File: config.mk
export PLATFORM = ihp-sg13g2
export DESIGN_NAME = pit16_wb
export DESIGN_NICKNAME = d
export VERILOG_FILES = /design/src/rtl/pit_pkg.sv /design/src/rtl/pit_prescaler.sv /design/src/rtl/pit16_wb.sv
export SDC_FILE = /design/constraint.sdc
export NUM_CORES = 1
export LEC_CHECK = 0
export BUFFER_PORTS_ARGS = -buffer_cell sg13g2_buf_2
export CORE_MARGIN = 35
export CORE_UTILIZATION = 55
export CTS_CLUSTER_DIAMETER = 30
export DETAILED_ROUTE_END_ITERATION = 16
export PLACE_DENSITY = 0.82
export SLEW_MARGIN = 20
export SYNTH_ARGS = -nofsm -noshare
export SYNTH_HDL_FRONTEND = slang
export SYNTH_SLANG_ARGS = --single-unit
File: constraint.sdc
create_clock -name clk_i -period 1.45 [get_ports clk_i]
set_input_delay 0.145 -clock clk_i [delete_from_list [all_inputs] [get_ports clk_i]]
set_output_delay 0.145 -clock clk_i [all_outputs]
set_load 0.02 [all_outputs]
File: src/rtl/pit_pkg.sv
// Register map, CTRL bit positions and small helpers shared by the PIT block.
// Build option: PIT_PRESCALER_EN enables the clock prescaler (see pit16_wb).
package pit_pkg;

  localparam logic [31:0] PIT_BASE_ADDR = 32'hF000_000C;
  localparam logic [31:0] PIT_CTRL_OFS  = 32'h0000_0000;
  localparam logic [31:0] PIT_COUNT_OFS = 32'h0000_0002;

  localparam int PIT_EN_BIT   = 0;
  localparam int PIT_PER_BIT  = 1;
  localparam int PIT_IEN_BIT  = 2;
  localparam int PIT_PEND_BIT = 15;

  typedef struct packed {
    logic pend;
    logic ien;
    logic per;
    logic en;
  } pit_ctrl_t;

  // CTRL as seen on the bus; unimplemented bits read 0.
  function automatic logic [15:0] pit_ctrl_word(input pit_ctrl_t c);
    logic [15:0] w;
    w               = '0;
    w[PIT_EN_BIT]   = c.en;
    w[PIT_PER_BIT]  = c.per;
    w[PIT_IEN_BIT]  = c.ien;
    w[PIT_PEND_BIT] = c.pend;
    return w;
  endfunction

  function automatic logic [15:0] pit_merge(input logic [15:0] old_val,
                                            input logic [15:0] new_val,
                                            input logic [1:0]  sel);
    return {sel[1] ? new_val[15:8] : old_val[15:8],
            sel[0] ? new_val[7:0]  : old_val[7:0]};
  endfunction

endpackage

File: src/rtl/pit_prescaler.sv
// Divides clk into a one-cycle tick every PRESCALE cycles while en is high.
// rst is active-low and asynchronous; clr restarts the division from zero.
module pit_prescaler #(
  parameter int PRESCALE = 100
) (
  input  logic clk,
  input  logic rst,
  input  logic en,
  input  logic clr,
  output logic tick
);

  localparam logic [15:0] LAST = 16'(PRESCALE - 1);

  logic [15:0] cnt;

  always_ff @(posedge clk or negedge rst) begin
    if (!rst) begin
      cnt <= '0;
    end else if (clr || !en || cnt == LAST) begin
      cnt <= '0;
    end else begin
      cnt <= cnt + 16'd1;
    end
  end

  assign tick = en && (cnt == LAST);

endmodule

File: src/rtl/pit16_wb.sv
// 16-bit Wishbone programmable interval timer with level interrupt output.
// Build option: PIT_PRESCALER_EN instantiates pit_prescaler; otherwise every enabled cycle ticks.
module pit16_wb
  import pit_pkg::*;
#(
  parameter int PRESCALE = 100
) (
  input  logic        clk_i,
  input  logic        rst_i,
  input  logic        wb_cyc_i,
  input  logic        wb_stb_i,
  input  logic        wb_we_i,
  input  logic [31:0] wb_adr_i,
  input  logic [1:0]  wb_sel_i,
  input  logic [15:0] wb_dat_i,
  output logic [15:0] wb_dat_o,
  output logic        wb_ack_o,
  output logic        irq_o
);

  // Handshake: a request is cyc & stb; it is accepted on the edge that raises
  // the registered ack, ack drops on the following edge, so every access takes
  // two cycles and write side effects commit on the accepting edge.
  logic acc, sel_count, wr_ctrl, wr_reload, rd;
  assign acc       = wb_cyc_i & wb_stb_i & ~wb_ack_o;
  assign sel_count = (wb_adr_i[1] == PIT_COUNT_OFS[1]);
  assign wr_ctrl   = acc & wb_we_i & ~sel_count;
  assign wr_reload = acc & wb_we_i & sel_count;
  assign rd        = acc & ~wb_we_i;

  pit_ctrl_t   ctrl, ctrl_d;
  logic [15:0] reload, reload_d, count, count_d, new_reload;
  logic        tick, expire, en_rise, pend_clr, presc_clr;

  assign new_reload = pit_merge(reload, wb_dat_i, wb_sel_i);
  assign en_rise    = wr_ctrl & wb_sel_i[0] & wb_dat_i[PIT_EN_BIT] & ~ctrl.en;
  assign pend_clr   = wr_ctrl & wb_sel_i[1] & wb_dat_i[PIT_PEND_BIT];
  assign presc_clr  = wr_reload | en_rise;
  assign expire     = tick & (count == 16'd0);

`ifdef PIT_PRESCALER_EN
  pit_prescaler #(.PRESCALE(PRESCALE)) u_prescaler (
    .clk  (clk_i),
    .rst  (rst_i),
    .en   (ctrl.en),
    .clr  (presc_clr),
    .tick (tick)
  );
`else
  logic unused_cfg;
  assign tick       = ctrl.en;
  assign unused_cfg = presc_clr ^ (PRESCALE > 0);
`endif

  logic unused_adr;
  assign unused_adr = ^{wb_adr_i[31:2], wb_adr_i[0]};

  // Later assignments take priority: bus writes override the tick update,
  // while expiry still sets PEND regardless of a concurrent clear.
  always_comb begin
    ctrl_d   = ctrl;
    reload_d = reload;
    count_d  = count;
    if (tick) begin
      if (count != 16'd0) begin
        count_d = count - 16'd1;
      end else if (ctrl.per) begin
        count_d = reload;
      end else begin
        ctrl_d.en = 1'b0;
      end
    end
    if (expire) begin
      ctrl_d.pend = 1'b1;
    end else if (pend_clr) begin
      ctrl_d.pend = 1'b0;
    end
    if (wr_ctrl && wb_sel_i[0]) begin
      ctrl_d.en  = wb_dat_i[PIT_EN_BIT];
      ctrl_d.per = wb_dat_i[PIT_PER_BIT];
      ctrl_d.ien = wb_dat_i[PIT_IEN_BIT];
    end
    if (en_rise) begin
      count_d = reload;
    end
    if (wr_reload) begin
      reload_d = new_reload;
      count_d  = new_reload;
    end
  end

  always_ff @(posedge clk_i or negedge rst_i) begin
    if (!rst_i) begin
      ctrl     <= '0;
      reload   <= '0;
      count    <= '0;
      wb_ack_o <= 1'b0;
      wb_dat_o <= '0;
      irq_o    <= 1'b0;
    end else begin
      ctrl     <= ctrl_d;
      reload   <= reload_d;
      count    <= count_d;
      wb_ack_o <= wb_cyc_i & wb_stb_i & ~wb_ack_o;
      irq_o    <= ctrl.pend & ctrl.ien;
      if (rd) begin
        wb_dat_o <= sel_count ? count : pit_ctrl_word(ctrl);
      end
    end
  end

endmodule

Yosys cells after proc, flatten, opt, wreduce, memory -nomap -nowiden. Index checks and enable logic that the tools add are counted.

Bits of input ports: 55. Memories kept: 0. Register bits: 54. Latch bits: 0. Output and inout port bits: 18. Bits in read-only memories: 0. Bits in writable memories: 0. Logic and storage cells: 48.

Add/subtract/negate cells: 1. Equality and inequality tests: 0. Divide/modulo/power cells: 0. Reduce and logical (&&, ||, !) cells: 7. Bitwise operators: 17. Shift-type cells: 0. Order comparisons: 0. Muxes and demuxes: 14. $mul: 0.

Operator list (number): $mux W16 (6); $logic_not A16 Y1 (1); $mux W8 (2); $reduce_bool A16 Y1 (1); $sub A16 B1 Y16 const B (1); $and A1 B1 Y1 (13); $mux W1 (6); $not A1 Y1 (4); $reduce_bool A4 Y1 (1); $reduce_bool A3 Y1 (1); $reduce_and A2 Y1 (1); $reduce_bool A2 Y1 (1); $logic_and A1 B1 Y1 (1).

Longest topological paths before layout. Gate-level depths: netlist of run 1.

Depth in word-level cells: 9. Gate-level depth with buffers: 8. Depth with buffers taken out: 6.

Worst setup path after synthesis of run 1. OpenSTA, ideal clock, no wires.

Path type: register -> register. From: register count[0]. To: register count[6]. Setup time: 0.128 ns. Setup slack: 0.178 ns. Cell stages (with the launch flop): 8. Period minus slack after synthesis: 1.272 ns. Data arrival time: 1.144 ns. Buffers on the path: 2. Required time: 1.322 ns. Path through: dfrbpq_1 > or4_1 > or4_1 > a221oi_1 > buf_2 > buf_8 > a21oi_1 > a22oi_1.

Cells in the longest elaborated chain, start to end: 5. Elaborated cells on any way between the ends: 8. Classes of those cells: 1 x add/sub; 4 x mux; 3 x reduce/logical.

RTL lines: start, declared (RTL line pit16_wb.sv:32) `logic [15:0] reload, reload_d, count, count_d, new_reload;`; start signal, assigned (RTL line pit16_wb.sv:103) `count <= count_d;`; $sub A16 B1 Y16 / $reduce_bool A16 Y1 (equally long branches) (RTL line pit16_wb.sv:66, pit16_wb.sv:65); $mux W16 (RTL line pit16_wb.sv:65) `if (count != 16'd0) begin`; $mux W16 (RTL line pit16_wb.sv:64) `if (tick) begin`; $mux W16 (RTL line pit16_wb.sv:83) `if (en_rise) begin`; $mux W16 (RTL line pit16_wb.sv:86) `if (wr_reload) begin`.

Several ways; a longest one is shown, not always the timed one. The select of a mux whose other input is x is not followed. A chain may end at the register's enable or synchronous reset.

Final worst setup path of run 1.
From: register count[7]. To: register count[13].

Same word-level chain as after synthesis.

==> results of run 1 <==
## sequential cells by signal, summed over array words and instances, names as in the netlist
name	count
ctrl	3
wb_ack_o	1
count	16
reload	16
wb_dat_o	16
tick	1
irq_o	1
## stage by stage
| stage | util | setup TNS, ns |
|---|---|---|
| floorplan | - | 0 |
| detailed placement | 0.643 | 0 |
| global placement | 0.643 | 0 |
| global route | 0.665 | -0.0388 |
| finish | 0.665 | 0 |
| CTS | 0.659 | 0 |
## power groups by stage
stage	clock network, uW	registers, uW	logic, uW
global placement	0	2780	1020
floorplan	0	2860	552
detailed placement	0	2800	1060
CTS	554	2770	1070
global route	606	2810	1210
finish	541	2770	1090
## cell type report
type / instances / share of cell area
Timing Repair Buffer: 107 / 0.149
Multi-Input combinational cell: 230 / 0.374
Inverter: 25 / 0.0222
Clock buffer: 9 / 0.0213
Clock inverter: 2 / 0.00178
Sequential cell: 54 / 0.432
## logic make-up after synthesis
family | count (synthesis) | share of synthesized area
xor+xnor | 1 | 0.00277
buf+inv | 44 | 0.0598
mux | 15 | 0.0519
simple gates | 123 | 0.213
compound gates | 91 | 0.168
flops | 54 | 0.504
## how the worst min path moves through the flow
stage,endpoint,slack (ns),cells past startpoint
after floorplan,count[0]$_DFFE_PN0P_,0.24,0
after CTS,ctrl[1]$_DFFE_PN0P_,0.08,3
after global placement,irq_o$_DFF_PN0_,0.28,1
after detailed placement,irq_o$_DFF_PN0_,0.28,1
after global routing,ctrl[1]$_DFFE_PN0P_,0.07,3
final,ctrl[1]$_DFFE_PN0P_,0.1,3
## timing repair
action                                  in CTS  in global routing
setup buffers                                0                  7
resized for setup                            0                  5
endpoints found under the setup margin       0                  9
endpoints found under the hold margin        0                  0
## synth_stat cells (all sizes together) (4+ instances only)
cell type,number,area share
a21oi,38,0.066
nor4,4,0.012
nand2,26,0.036
buf,19,0.034
nand3,28,0.048
nand3b,4,0.0097
or2,5,0.0086
or3,5,0.012
a22oi,4,0.0083
and2,9,0.016
nor3,6,0.010
a21o,11,0.027
or4,4,0.011
nor2,20,0.028
inv,25,0.026
mux2,15,0.052
o21ai,36,0.062
dfrbpq,54,0.50
nand2b,9,0.016
## worst reg2reg max path, stage by stage, from the launching register on
cell	delay, ns
dfrbpq_1	0.18
or4_1	0.25
nor4_2	0.19
a22oi_1	0.18
buf_8	0.13
buf_4	0.09
a21o_1	0.11
a21oi_1	0.07
a21oi_1	0.07
## routing by layer
layer	global-route usage	routed length (um)
Metal4	0.00124	473
Metal2	0.132	5610
Metal3	0.0818	4800
Metal5	0	17
==> summary.txt, run 1 <==
Yosys
  • Synth Area per Inst: 16.0 sq um
  • Register area share after synthesis: 0.504
  • Synthesized flop and latch total: 54
  • Main synth FF type: dfrbpq_1
  • Syn Inst Count: 328
  • Mapped Nets: 383
  • Post-synth cell types: 27
  • Post-synthesis cell area: 0.00525 sq mm
  • YS warnings: 1

Setup path
  • Reg2reg path depth: 8
  • Startpoint Class: register
  • Critical Path End: count[13]$_DFFE_PN0P_
  • Crit path buf inv count: 2
  • FF-to-FF End: count[13]$_DFFE_PN0P_
  • Setup CP Type: register to register
  • Worst reg2reg startpoint: count[7]$_DFFE_PN0P_
  • R2R setup slack: 0.06 ns
  • Crit path from: count[7]$_DFFE_PN0P_
  • Crit Path Max Fanout: 7
  • Worst path max stage delay: 0.25 ns
  • Worst Path Required: 1.57 ns
  • Crit path DAT: 1.51 ns
  • Crit path cell chain: or4_1 > nor4_2 > a22oi_1 > buf_8 > buf_4 > a21o_1 > a21oi_1 > a21oi_1
  • CP max stage cell: or4_1
  • Largest delay share family, worst path: simple AND/OR/NAND/NOR gates
  • Crit path depth: 8
  • Most used cell along the critical path: a21oi_1
  • Crit path capture type: register

Route
  • Routed WL per cell: 25.5 um
  • Final WL: 10900 um
  • DR vias/cell: 6.24
  • DRC Markers: 0
  • DRT iter0 DRCs: 128
  • Via Count: 2664
  • Routed Antenna Nets: 0
  • First drt pass iteration count: 4

CTS
  • CTS buffer count: 9
  • Hold Buf Count CTS: 0
  • Clock transition at path regs: 0.05 ns
  • Clock tree buffer depth: 2
  • Clock Latency Late Sink: 0.24 ns
  • CTS H-tree lvls: 3
  • Clock Root Buffer: buf_4
  • Clk sink count: 54
  • TritonCTS clock tree: done

Hold path
  • HP Class: primary input to register
  • Worst Hold Launch: wb_dat_i[1]

Floorplan
  • # IOs: 73
  • Num rows: 25
  • Core ar.: 0.00921 sq mm
  • Tapcell count: 0
  • Die area: 0.0281 sq mm
  • Die Height: 168 um
  • Die Wd: 168 um
  • Initial core utilization: 0.570

Placement
  • Detail Placement HPWL: 8780 um
  • Area after DPL: 0.00592 sq mm
  • Setup WS pre-CTS: 0.0575 ns
  • RD Place Congestion: 0.487
  • PortBufs: 41
  • Placed Cells: 409

Layout
  • Sequential cell area: 0.00265 sq mm
  • Non-filler cells, final: 427
  • Share of layout cells above drive strength 1: 0.150
  • Area grow syn2layout: 16.7%
  • Most frequent cells in the layout: buf_1 (55), dfrbpq_1 (53), buf_2 (48)
  • Nets: 482
  • Commonest non-fill, non-tap cell in the layout: buf_1
  • Antenna Cells: 0
  • Fillcell total: 466
  • Multi-input logic area: 0.00229 sq mm
  • Cell area after layout: 0.00612 sq mm

STA
  • Final slew viol count: 0
  • Max-fanout violation count: 0
  • Final Hold Viols: 0
  • Clk_skew: 0.00440 ns
  • Final setup margin: 0.0635 ns
  • Tcrit/Tclk final: 0.956
  • Hold_ws: 0.0965 ns
  • Final min period: 1.39 ns
  • Slew @ Worst Pin: 0.318 ns
  • Fmax: 0.721 GHz
  • Max transition margin: 0.873
  • Setup violations, final: 0

Pwr
  • Pleak: 0.225 uW
  • VDD IR max: 7.27 mV
  • Pwr Density: 719 mW/mm^2
  • Logic pwr share: 0.247
  • Total power: 4400 uW
  • Clock power frac: 0.123
  • Net Switching: 1100 uW
  • Switching share of power: 0.250
  • Seq pwr share: 0.630
  • Int Pwr: 3300 uW

Global route
  • GRT overflow: 0
  • Vias in the first global route: 2650
  • Tot GR Track Use: 0.0525
  • First-pass GRT wire length: 17300 um
  • Initial antenna violation count: 0
  • Largest net degree at the start of global routing: 9

Run
  • Max cap viols: 0

Status
  • Status: completed
(Power assumes the default switching activity.)
==> run 2: changes to the inputs <==
Clock period 1.45 ns to 1.77 ns, I/O delays scaled along.
==> run 2 against run 1 <==
Global-route usage shrank 0.11 points. Count of clock-buffer cells in the layout unchanged. Sequential power down 16%. Critical path type unchanged.
==> summary.txt, run 2 (same netlist as run 1, synthesis figures left out) <==
Route
  • Routed Antenna Nets: 0 (unchanged)
  • First drt pass iteration count: 4 (unchanged)
  • Via Count: 2569 (-3.6%)
  • DR vias/cell: 6.44 (+3.2%)
  • Routed WL per cell: 26.7 um (+4.4%)
  • DRC Markers: 0 (unchanged)
  • DRT iter0 DRCs: 241 (+88%)
  • Final WL: 10600 um (-2.4%)

Floorplan
  • Die area: 0.0281 sq mm (unchanged)
  • Tapcell count: 0 (unchanged)
  • Core ar.: 0.00921 sq mm (unchanged)
  • Die Height: 168 um (unchanged)
  • # IOs: 73 (unchanged)
  • Initial core utilization: 0.570 (unchanged)
  • Num rows: 25 (unchanged)
  • Die Wd: 168 um (unchanged)

STA
  • Setup violations, final: 0 (unchanged)
  • Tcrit/Tclk final: 0.923 (-0.0332)
  • Fmax: 0.612 GHz (-15%)
  • Max transition margin: 0.847 (-0.0256)
  • Max-fanout violation count: 0 (unchanged)
  • Hold_ws: 0.136 ns (+0.0395 ns)
  • Final slew viol count: 0 (unchanged)
  • Setup TNS: 0 ns (unchanged)
  • Slew @ Worst Pin: 0.383 ns (+0.0641 ns)
  • Unrepaired setup endpoints after global routing: false
  • Final Hold Viols: 0 (unchanged)
  • Clk_skew: 0.00852 ns (+0.00412 ns)
  • Final min period: 1.63 ns (+0.247 ns)

Pwr
  • Switching share of power: 0.248 (-0.00234)
  • Pwr Density: 597 mW/mm^2 (-17%)
  • Pleak: 0.242 uW (+7.3%)
  • Int Pwr: 2650 uW (-20%)
  • Logic pwr share: 0.214 (-0.033)
  • VDD IR max: 3.41 mV (-53%)
  • Clock power frac: 0.126 (+0.003)
  • Seq pwr share: 0.660 (+0.030)
  • Net Switching: 871 uW (-21%)

CTS
  • Clock Root Buffer: buf_4
  • # resized after CTS: 0 (unchanged)
  • CTS H-tree lvls: 3 (unchanged)
  • Clk sink count: 54 (unchanged)
  • CTS buffer count: 9 (unchanged)
  • Post-CTS setup buffer count: 0 (unchanged)
  • Clock transition at path regs: 0.05 ns (about the same)
  • Clock Latency Late Sink: 0.24 ns (about the same)
  • Clock tree buffer depth: 2 (unchanged)
  • TritonCTS clock tree: done
  • Hold Buf Count CTS: 0 (unchanged)

Hold path
  • Hold endpoint: ctrl[1]$_DFFE_PN0P_
  • HP Class: primary input to register
  • Worst Hold Launch: wb_dat_i[1]
  • Hold Path Depth: 3 (unchanged)

Setup path
  • Worst path max stage delay: 0.34 ns (+0.09 ns)
  • Reg2reg path depth: 6 (-2)
  • CP max stage cell: a221oi_1
  • Setup CP Type: register to register
  • Crit path buf inv count: 1 (-1)
  • FF-to-FF End: count[10]$_DFFE_PN0P_
  • Crit path DAT: 1.74 ns (+0.23 ns)
  • Worst Path Required: 1.87 ns (+0.30 ns)
  • Crit path cell chain: or4_1 > or4_1 > a221oi_1 > buf_1 > a21oi_1 > a21oi_1
  • Crit Path Max Fanout: 6 (-1)
  • Worst reg2reg startpoint: count[6]$_DFFE_PN0P_
  • Startpoint Class: register
  • Largest delay share family, worst path: simple AND/OR/NAND/NOR gates
  • R2R setup slack: 0.14 ns (+0.07 ns)
  • Crit path capture type: register

Layout
  • Share of layout cells above drive strength 1: 0.145 (-0.00452)
  • Antenna Cells: 0 (unchanged)
  • Nets: 454 (-5.8%)
  • Commonest non-fill, non-tap cell in the layout: dfrbpq_1
  • Area grow syn2layout: 12.4%
  • Most frequent cells in the layout: dfrbpq_1 (54), buf_2 (43), a21oi_1 (38)
  • Biggest regs: count: 16 flops, reload: 16 flops, wb_dat_o: 16 flops

Global route
  • Tot GR Track Use: 0.0514 (-0.00113)
  • First-pass GRT wire length: 16800 um (-2.9%)
  • GRT overflow: 0 (unchanged)
  • Largest net degree at the start of global routing: 9 (unchanged)
  • Vias in the first global route: 2562 (-3.3%)
  • Initial antenna violation count: 0 (unchanged)

Run
  • Max cap viols: 0 (unchanged)

Placement
  • RD Place Congestion: 0.481 (-1.3%)
  • Detail Placement HPWL: 8390 um (-4.5%)
  • PortBufs: 41 (unchanged)

Status
  • Status: completed
==> run 2: changes by cell type in the layout (fill, tap and decap cells not counted) <==
cell      previous run  this run
buf_8                2         1
dfrbpq_1            53        54
buf_2               48        43
dfrbpq_2             1         0
buf_4               11        12
buf_1               55        32
==> run 2: final cells by class <==
| class | instances | area (sq um) |
|---|---|---|
| clock buffers | 9 | 131 |
| clock inverters | 2 | 10.9 |
| fillers | 449 | 3310 |
| inverters | 25 | 136 |
| multi-input cells | 230 | 2290 |
| flip-flops and latches | 54 | 2650 |
| repair buffers | 79 | 689 |
==> run 2: routing by layer <==
metal   up-vias  GRT usage  routed length (um)
Metal2     1139      0.130                5290
Metal3      113     0.0804                4690
Metal4        0   0.000155                 654
Metal5        -          0                   0
Metal1     1317          -                   -
==> run 2: how the worst max path moves through the flow <==
stage / cells past startpoint / slack, ns / endpoint / startpoint
3_3_place_gp: 6 / 0.20 / count[9]$_DFFE_PN0P_ / count[6]$_DFFE_PN0P_
2_1_floorplan: 7 / 0.50 / count[6]$_DFFE_PN0P_ / count[0]$_DFFE_PN0P_
4_1_cts: 6 / 0.15 / count[10]$_DFFE_PN0P_ / count[6]$_DFFE_PN0P_
5_1_grt: 6 / 0.02 / count[9]$_DFFE_PN0P_ / count[6]$_DFFE_PN0P_
6_report: 6 / 0.14 / count[10]$_DFFE_PN0P_ / count[6]$_DFFE_PN0P_
3_5_place_dp: 7 / 0.19 / count[0]$_DFFE_PN0P_ / count[6]$_DFFE_PN0P_
==> run 2: worst min-delay path, cell delays in order <==
cell and delay, ns:
buf_2 0.07, nand2_1 0.04, o21ai_1 0.04
==> run 2: metrics by stage <==
stage / worst slack, ns / instances / instance area, sq um / utilization / total power (uW)
after global routing: 0.0168 / 399 / 5900 / 0.641 / 3710
after CTS: 0.154 / 399 / 5900 / 0.641 / 3540
final: 0.136 / 399 / 5900 / 0.641 / 3520
after floorplan: 0.498 / 328 / 5250 / - / 2800
after global placement: 0.204 / 388 / 5760 / 0.625 / 3060
after detailed placement: 0.188 / 388 / 5760 / 0.625 / 3090
==> run 2: power groups by stage <==
stage | clock network [uW] | logic, uW | registers, uW
detailed placement | 0 | 747 | 2350
global placement | 0 | 725 | 2340
floorplan | 0 | 452 | 2350
CTS | 457 | 756 | 2320
global route | 506 | 846 | 2350
finish | 444 | 754 | 2320
